==> src/rtl/fir_mac_banked.sv <==
// Time-multiplexed FIR: one MAC walks a circular delay line against one of
// NBANK runtime-writable coefficient banks, then rounds and saturates.
module fir_mac_banked #(
    parameter int DW    = 16,
    parameter int CW    = 16,
    parameter int TAPS  = 32,
    parameter int NBANK = 4,
    parameter int FRAC  = 15,
    localparam int BW   = (NBANK > 1) ? $clog2(NBANK) : 1,
    localparam int AW   = $clog2(TAPS)
) (
    input  logic          clk,
    input  logic          rst,
    input  logic          smpl_vld,
    input  logic [DW-1:0] smpl_in,
    input  logic [BW-1:0] bank_sel,
    output logic          busy,
    input  logic          cff_we,
    input  logic [BW-1:0] cff_bank,
    input  logic [AW-1:0] cff_addr,
    input  logic [CW-1:0] cff_wdata,
    output logic [DW-1:0] smpl_out,
    output logic          smpl_out_vld,
    output logic          sat_flag,
    output logic          ovr_err,
    output logic          cff_err
);

    localparam int PW   = DW + CW;
    localparam int ACCW = DW + CW + AW;

    localparam logic [AW-1:0] LAST = AW'(TAPS - 1);
    localparam logic signed [ACCW-1:0] HALF =
        {{(ACCW-1){1'b0}}, 1'b1} << (FRAC - 1);
    localparam logic [DW-1:0] POS_MAX = {1'b0, {(DW-1){1'b1}}};
    localparam logic [DW-1:0] NEG_MIN = {1'b1, {(DW-1){1'b0}}};

    typedef enum logic [1:0] {
        IDLE,
        FILL,
        MAC,
        OUT
    } state_t;

    state_t state;

    logic signed [CW-1:0] cmem  [NBANK][TAPS];
    logic signed [DW-1:0] dline [TAPS];

    logic [AW-1:0] wp;
    logic [AW-1:0] rp;
    logic [AW-1:0] idx;
    logic [AW-1:0] cnt;
    logic [BW-1:0] bank;

    logic signed [CW-1:0]   coef;
    logic signed [DW-1:0]   tap;
    logic signed [PW-1:0]   prod;
    logic signed [ACCW-1:0] acc;
    logic signed [ACCW-1:0] shf;

    logic wr_hit;
    logic wr_ok;
    logic fits;

    function automatic logic [AW-1:0] nxt(input logic [AW-1:0] a);
        return (a == LAST) ? '0 : a + 1'b1;
    endfunction

    function automatic logic [AW-1:0] prv(input logic [AW-1:0] a);
        return (a == '0) ? LAST : a - 1'b1;
    endfunction

    // The bank being filtered is frozen for the whole computation.
    assign wr_hit = busy && (cff_bank == bank);
    assign wr_ok  = cff_we && !wr_hit
                 && (int'(cff_bank) < NBANK)
                 && (int'(cff_addr) < TAPS);

    assign prod = PW'(coef) * PW'(tap);
    assign shf  = (acc + HALF) >>> FRAC;

    // Result fits when every bit above the sign position matches it.
    assign fits = (&shf[ACCW-1:DW-1]) | ~(|shf[ACCW-1:DW-1]);

    always_ff @(posedge clk) begin
        if (wr_ok) begin
            cmem[cff_bank][cff_addr] <= cff_wdata;
        end
        coef <= cmem[bank][idx];
    end

    always_ff @(posedge clk) begin
        if (rst) begin
            state        <= IDLE;
            busy         <= 1'b0;
            smpl_out     <= '0;
            smpl_out_vld <= 1'b0;
            sat_flag     <= 1'b0;
            ovr_err      <= 1'b0;
            cff_err      <= 1'b0;
            wp           <= '0;
            rp           <= '0;
            idx          <= '0;
            cnt          <= '0;
            bank         <= '0;
            acc          <= '0;
            tap          <= '0;
            for (int i = 0; i < TAPS; i++) begin
                dline[i] <= '0;
            end
        end else begin
            smpl_out_vld <= 1'b0;
            sat_flag     <= 1'b0;

            if (cff_we && wr_hit) begin
                cff_err <= 1'b1;
            end
            if (smpl_vld && busy) begin
                ovr_err <= 1'b1;
            end

            unique case (state)
                IDLE: begin
                    if (smpl_vld) begin
                        dline[wp] <= smpl_in;
                        bank      <= bank_sel;
                        rp        <= wp;
                        idx       <= '0;
                        busy      <= 1'b1;
                        state     <= FILL;
                    end
                end
                FILL: begin
                    acc   <= '0;
                    tap   <= dline[rp];
                    rp    <= prv(rp);
                    idx   <= nxt(idx);
                    cnt   <= '0;
                    state <= MAC;
                end
                MAC: begin
                    acc <= acc + {{AW{prod[PW-1]}}, prod};
                    tap <= dline[rp];
                    rp  <= prv(rp);
                    idx <= nxt(idx);
                    cnt <= nxt(cnt);
                    if (cnt == LAST) begin
                        state <= OUT;
                    end
                end
                OUT: begin
                    if (fits) begin
                        smpl_out <= shf[DW-1:0];
                    end else begin
                        smpl_out <= shf[ACCW-1] ? NEG_MIN : POS_MAX;
                    end
                    sat_flag     <= !fits;
                    smpl_out_vld <= 1'b1;
                    wp           <= nxt(wp);
                    busy         <= 1'b0;
                    state        <= IDLE;
                end
                default: state <= IDLE;
            endcase
        end
    end

endmodule
==> config.mk <==
export PLATFORM = ihp-sg13g2
export DESIGN_NAME = fir_mac_banked
export DESIGN_NICKNAME = d
export VERILOG_FILES = /design/src/rtl/fir_mac_banked.sv
export SDC_FILE = /design/constraint.sdc
export NUM_CORES = 2
export LEC_CHECK = 0
export ABC_AREA = 0
export ABC_CLOCK_PERIOD_IN_PS = 7600
export BUFFER_PORTS_ARGS = -buffer_cell sg13g2_buf_2
export CAP_MARGIN = 10
export CORE_MARGIN = 22
export CORE_UTILIZATION = 40
export DETAILED_ROUTE_END_ITERATION = 10
export MAX_ROUTING_LAYER = Metal4
export SLEW_MARGIN = 20
export SYNTH_ARGS = -nofsm -noshare
export SYNTH_HDL_FRONTEND = slang
export SYNTH_SLANG_ARGS = --single-unit
export TNS_END_PERCENT = 10
==> constraint.sdc <==
create_clock -name clk -period 7.6 [get_ports clk]
set_input_delay 1.14 -clock clk [delete_from_list [all_inputs] [get_ports clk]]
set_output_delay 1.14 -clock clk [all_outputs]
set_load 0.01 [all_outputs]
; ---- After elaboration in Yosys (flattened, before gate mapping)
; Memories as Yosys holds them, arrays and structs flattened. A register that Yosys moved wholly into a read port is not among the register bits.
; Index checks and enable logic that the tools add are counted.
[word_totals]
ff_bits = 98
ramBits = 2560
input_bits = 45
output_inout_bits = 21
wordCells = 97
memories = 2
[memory_table]
columns = memory, words, width, rd, rd_ports_with_merged_regs, write_ports, line
row1 = cmem, 4, 512, 1, 1, 1, 47  ; logic signed [CW-1:0] cmem [NBANK][TAPS];
row2 = dline, 32, 16, 1, 1, 32, 48  ; logic signed [DW-1:0] dline [TAPS];
[op_classes]
addsub = 6
multipliers = 1
order_cmp = 3
eq_ne = 9
muxes = 36
bitwise_logic = 5
n_reduce_logical = 21
[op_table]
columns = cell, n
row1 = 512-bit 2-to-1 mux, 1
row2 = 16-bit 2-to-1 mux, 6
row3 = 16-bit binary-select mux with 5-bit select, 1
row4 = 16-bit demux with 5-bit select, 1
row5 = 37-bit one-hot mux with 2 select lines, 1
row6 = 37-bit by 16-bit adder with 37-bit output (second input constant), 1
row7 = 37-bit adder, 1
row8 = 5-bit 2-to-1 mux, 7
row9 = 16-bit by 16-bit multiplier with 32-bit output, 1
row10 = 5-bit one-hot mux with 2 select lines, 3
row11 = 16-bit OR reduction, 1
row12 = 5-bit by 1-bit adder with 5-bit output (second input constant), 3
row13 = 5-bit == test (second input constant), 3
row14 = 6-bit greater-or-equal comparator (second input constant), 2
row15 = 5-bit inverter with 6-bit output, 2
row16 = 1-bit 2-to-1 mux, 10
row17 = 2-bit 2-to-1 mux, 4
row18 = 2-bit one-hot mux with 4 select lines, 1
row19 = 2-bit AND reduction, 4
row20 = 7-bit AND reduction, 1
row21 = 7-bit OR reduction, 1
row22 = 6-bit by 1-bit less-than comparator with 1-bit output (second input constant), 1
row23 = 2-bit nonzero test, 3
row24 = 1-bit logical AND, 5
row25 = other kinds (12), 17

; ---- Depth between registers and ports, before layout
[depth]
depth_word = 6
depth_mapped = 52
mapped_depth_nobuf = 37

; ---- Worst setup path before layout
; Ideal clock, no wire load.
[synth_path]
kind = flip-flop to flip-flop
start = register tap[2]
end = register acc[31]
setup_ps = 124
arrival_time_ps = 5101
t_required_ps = 7476
slack_ps = 2375
path_stages_with_launch = 49
n_path_buf = 11
synth_period_minus_slack_ps = 5225
cell_sequence = dfrbpq_1 > buf_8 > buf_4 > nand2_1 > o21ai_1 > nand3_1 > buf_1 > mux2_1 > xnor2_1 > xnor2_1 > xnor2_1 > buf_1 > mux2_1 > or4_1 > o21ai_1 > a21o_1 > buf_4 > a221oi_1 > [... 13 more ...] > a22oi_1 > o21ai_1 > a22oi_1 > buf_2 > o21ai_1 > a21oi_2 > o21ai_1 > nand3_1 > a21oi_2 > o21ai_1 > a22oi_1 > o21ai_1 > a21o_2 > buf_8 > xor2_1 > nand3b_1 > a21o_1 > a21oi_2
[synth_between]
elab_chain_cells = 3
[synth_rtl]
columns = element, line
row1 = start: declaration, 57  ; logic signed [DW-1:0] tap;
row2 = start signal: assignment, 136  ; tap <= dline[rp];
row3 = start signal: assignment, 144  ; tap <= dline[rp];
row4 = 16-bit by 16-bit multiplier with 32-bit output, 80  ; assign prod = PW'(coef) * PW'(tap);
row5 = 37-bit adder, 143  ; acc <= acc + {{AW{prod[PW-1]}}, prod};
row6 = 37-bit one-hot mux with 2 select lines, 123  ; unique case (state)
row7 = end signal: assignment, 143
row8 = end: declaration, 59  ; logic signed [ACCW-1:0] acc;
; No other way between the ends.
; A chain may end at the register's enable or synchronous reset.

; ---- Worst setup path in the final report
[layout_path]
start = register coef[2]
end = register acc[34]
[layout_between]
elab_chain_cells = 3
[layout_rtl]
columns = element, line
row1 = start: declaration, 56  ; logic signed [CW-1:0] coef;
row2 = start signal: assignment, 90  ; coef <= cmem[bank][idx];
row3 = 16-bit by 16-bit multiplier with 32-bit output, 80
row4 = 37-bit adder, 143
row5 = 37-bit one-hot mux with 2 select lines, 123
; No other way between the ends.

==> flow_metrics.tcl <==
set metrics [dict create \
    critPathKind "reg2reg" \
    crit_path_frequent_cell "o21ai_1" \
    arrival_ns 7.02 \
    min_path_type "reg2reg" \
    synth.avg_cell_area_um2 22.0 \
    relSlewSlack_pct 36.5 \
    worst-path-max-fanout 8 \
    cts_setup_buffers 0 \
    ys.flop_type "dfrbpq_1" \
    antenna_found_initial 14 \
    clock_sinks 2676 \
    hold_slack_ns 0.282 \
    clock-root-buffer "buf_16" \
    skew_ns 0.0401 \
    cts_tree "done" \
    vias 90000 \
    hold_viol 0 \
    startpoint "coef[2]$_DFF_P_" \
    r2r_end "acc[34]$_SDFFE_PP0P_" \
    required_ns 7.98 \
    drt_pass1_iterations 5 \
    outcome "finished with violations" \
    nWellTaps 0 \
    synth_commonest_cells "dfrbpq_1, mux2_1, buf_1, nand2_1, mux4_1" \
    fin_crit_sh_pct 87.4 \
    grt_pass1_wl_mm 734 \
    slowest_stage "o21ai_1" \
    drc_errors 0 \
    start_util_pct 40.1 \
    grt_max_degree 17 \
    tightest_slew_ns 1.59 \
    die_h_um 847 \
    die_x_um 847 \
    drv_slew 0 \
    ys_ff_latch 2676 \
    grt.overflow.total 0 \
    max_freq_ghz 0.151 \
    coreArea_um2 643000 \
    drive_gt1_share_pct 3.85 \
    ff2ff_setup_slack_ns 0.96 \
    synth_seq_area_share_pct 50.8 \
    yosysMostFrequentCell "dfrbpq_1" \
    drv_fanout 4 \
    clkLatencyLatePin_ns 0.53 \
    ys_warn_count 1 \
    cts_made_buffers 404 \
    cts_resized 0 \
    num_rows 212 \
    ant_nets 0 \
    p_leak_nw 23500 \
    via_per_inst 6.06 \
    cts_hold_buffers 0 \
    wl_per_cell_um 33.3 \
    grt_pass1_vias 96700 \
    h-tree-depth 6 \
    cts.path.max_buffers 4 \
    cts.clk_slew.worst_paths_ns 0.03 \
    ir_drop_uv 3550 \
    synth_top_area_cell "dfrbpq_1" \
    io_buffers 65 \
    tns_ns 0 \
    area_delta_synth_final_pct 15.0 \
    powerDensity_nw_per_um2 123 \
    yosysTopAreaCellShare_pct 50.8 \
    setup_violations 0 \
    die_area_um2 718000 \
    rsz0062_at_grt "false" \
    crit_path_max_incr_delay_ns 0.33 \
    end_kind "flip-flop" \
    fin_nets 14800 \
    hpwl_mm 378 \
    reg2reg_depth 38 \
    synthTopCellsByArea "dfrbpq_1, mux2_1, mux4_1, buf_1, o21ai_1" \
    r2r_start "coef[2]$_DFF_P_" \
    synthCells 11700 \
    drt-total-wl_mm 495 \
    synthesis.area_um2 258000 \
    drv_cap 0 \
    post-route-min-period_ns 6.64 \
    failed_checks "max-fanout violations" \
    grt_use_total_pct 11.8 \
    drt_iter0_markers 3551 \
    routabilityCongestion 0.576 \
    io_pins 66 \
    crit_path_start_kind "flip-flop" \
    synth.distinct_cells 40 \
    crit_end "acc[34]$_SDFFE_PP0P_" \
]
-- worst min-delay path by stage --
stage	start	to	slack (ns)	depth (start not counted)
floorplan	dline[16][0]$_SDFFCE_PN0P_	dline[16][0]$_SDFFCE_PN0P_	0.28	2
global placement	ovr_err$_SDFFE_PP0P_	ovr_err$_SDFFE_PP0P_	0.27	2
detailed placement	ovr_err$_SDFFE_PP0P_	ovr_err$_SDFFE_PP0P_	0.28	2
CTS	ovr_err$_SDFFE_PP0P_	ovr_err$_SDFFE_PP0P_	0.28	2
global route	ovr_err$_SDFFE_PP0P_	ovr_err$_SDFFE_PP0P_	0.29	2
finish	ovr_err$_SDFFE_PP0P_	ovr_err$_SDFFE_PP0P_	0.28	2
-- worst max-delay path: cells and delay by family (launching register included) --
kind	cells	cell delay, ns
XOR/XNOR	5	0.92
AO/OA/AOI/OAI	20	3.39
buffers and inverters	3	0.57
AND/OR/NAND/NOR	10	1.31
flip-flops	1	0.26
-- layout by cell type, fill, tap and decap left out, types with 7 or more instances in the layout --
master / count
nor2_2: 7
o21ai_1: 707
nor3_1: 73
a21oi_1: 296
buf_1: 1369
nand3b_1: 28
tiehi: 2676
inv_1: 111
mux4_1: 815
and3_1: 16
nand3_1: 129
nor2b_1: 303
mux2_1: 2294
nand2_1: 829
dfrbpq_1: 2676
nand4_1: 64
xor2_1: 136
nand2_2: 8
and2_1: 126
a22oi_1: 72
or2_1: 81
xnor2_1: 432
nand2b_1: 461
buf_16: 453
and4_1: 9
a21o_1: 73
nor3_2: 8
nor2_1: 433
a21oi_2: 14
nor4_1: 12
or3_1: 15
buf_2: 69
a221oi_1: 32
-- kinds of logic after synthesis --
family          count (synthesis)  share of synthesized area [%]
mux                          3109                           28.2
flops                        2676                           50.8
simple gates                 2614                           8.53
buf+inv                      1568                           4.83
compound gates               1195                           4.45
xor+xnor                      568                           3.20
other cells                     1                        0.00281
-- area by class of cell --
class                   instances  area (um2)
tie cells                    2676       19400
clock inverters                 1        5.44
repair buffers               1438       10600
multi-input cells            7486      114000
fillers                     35600      346000
flip-flops and latches       2676      131000
inverters                     113         621
clock buffers                 454       20600
diodes                          4        21.8
-- metrics by stage --
stage                     std cells  worst slack [ns]  power [mW]  util (%)  instance area (um2)
after floorplan               14400              2.37        22.8         -               277000
after global placement        14400              1.03        23.4      42.9               276000
after detailed placement      14400              1.05        23.4      42.9               276000
after CTS                     14800             0.955        36.4      46.1               297000
after global routing          14800             0.273        37.2      46.1               297000
final                         14800             0.961        36.4      46.1               297000
-- report_power, final --
| group | internal [mW] | switching (mW) |
|---|---|---|
| clock network | 8.65 | 4.42 |
| registers | 20.3 | 0.317 |
| logic | 1.48 | 1.20 |
-- registers in the layout, indices dropped and copies added, names as in the netlist, named ones only --
signal	flops
cmem	2048
dline	512
acc	37
coef	16
smpl_out	16
tap	16
cnt	5
idx	5
rp	5
wp	5
bank	2
state	2
busy	1
cff_err	1
ovr_err	1
sat_flag	1
smpl_out_vld	1
-- routing by layer --
layer | wire length [um] | track usage, % | vias to the layer above
Metal4 | 6900 | 0.102 | 0
Metal1 | - | - | 47600
Metal2 | 255000 | 19.7 | 41500
Metal3 | 233000 | 14.9 | 882
Metal5 | 0 | - | -
(Power assumes the default switching activity.)
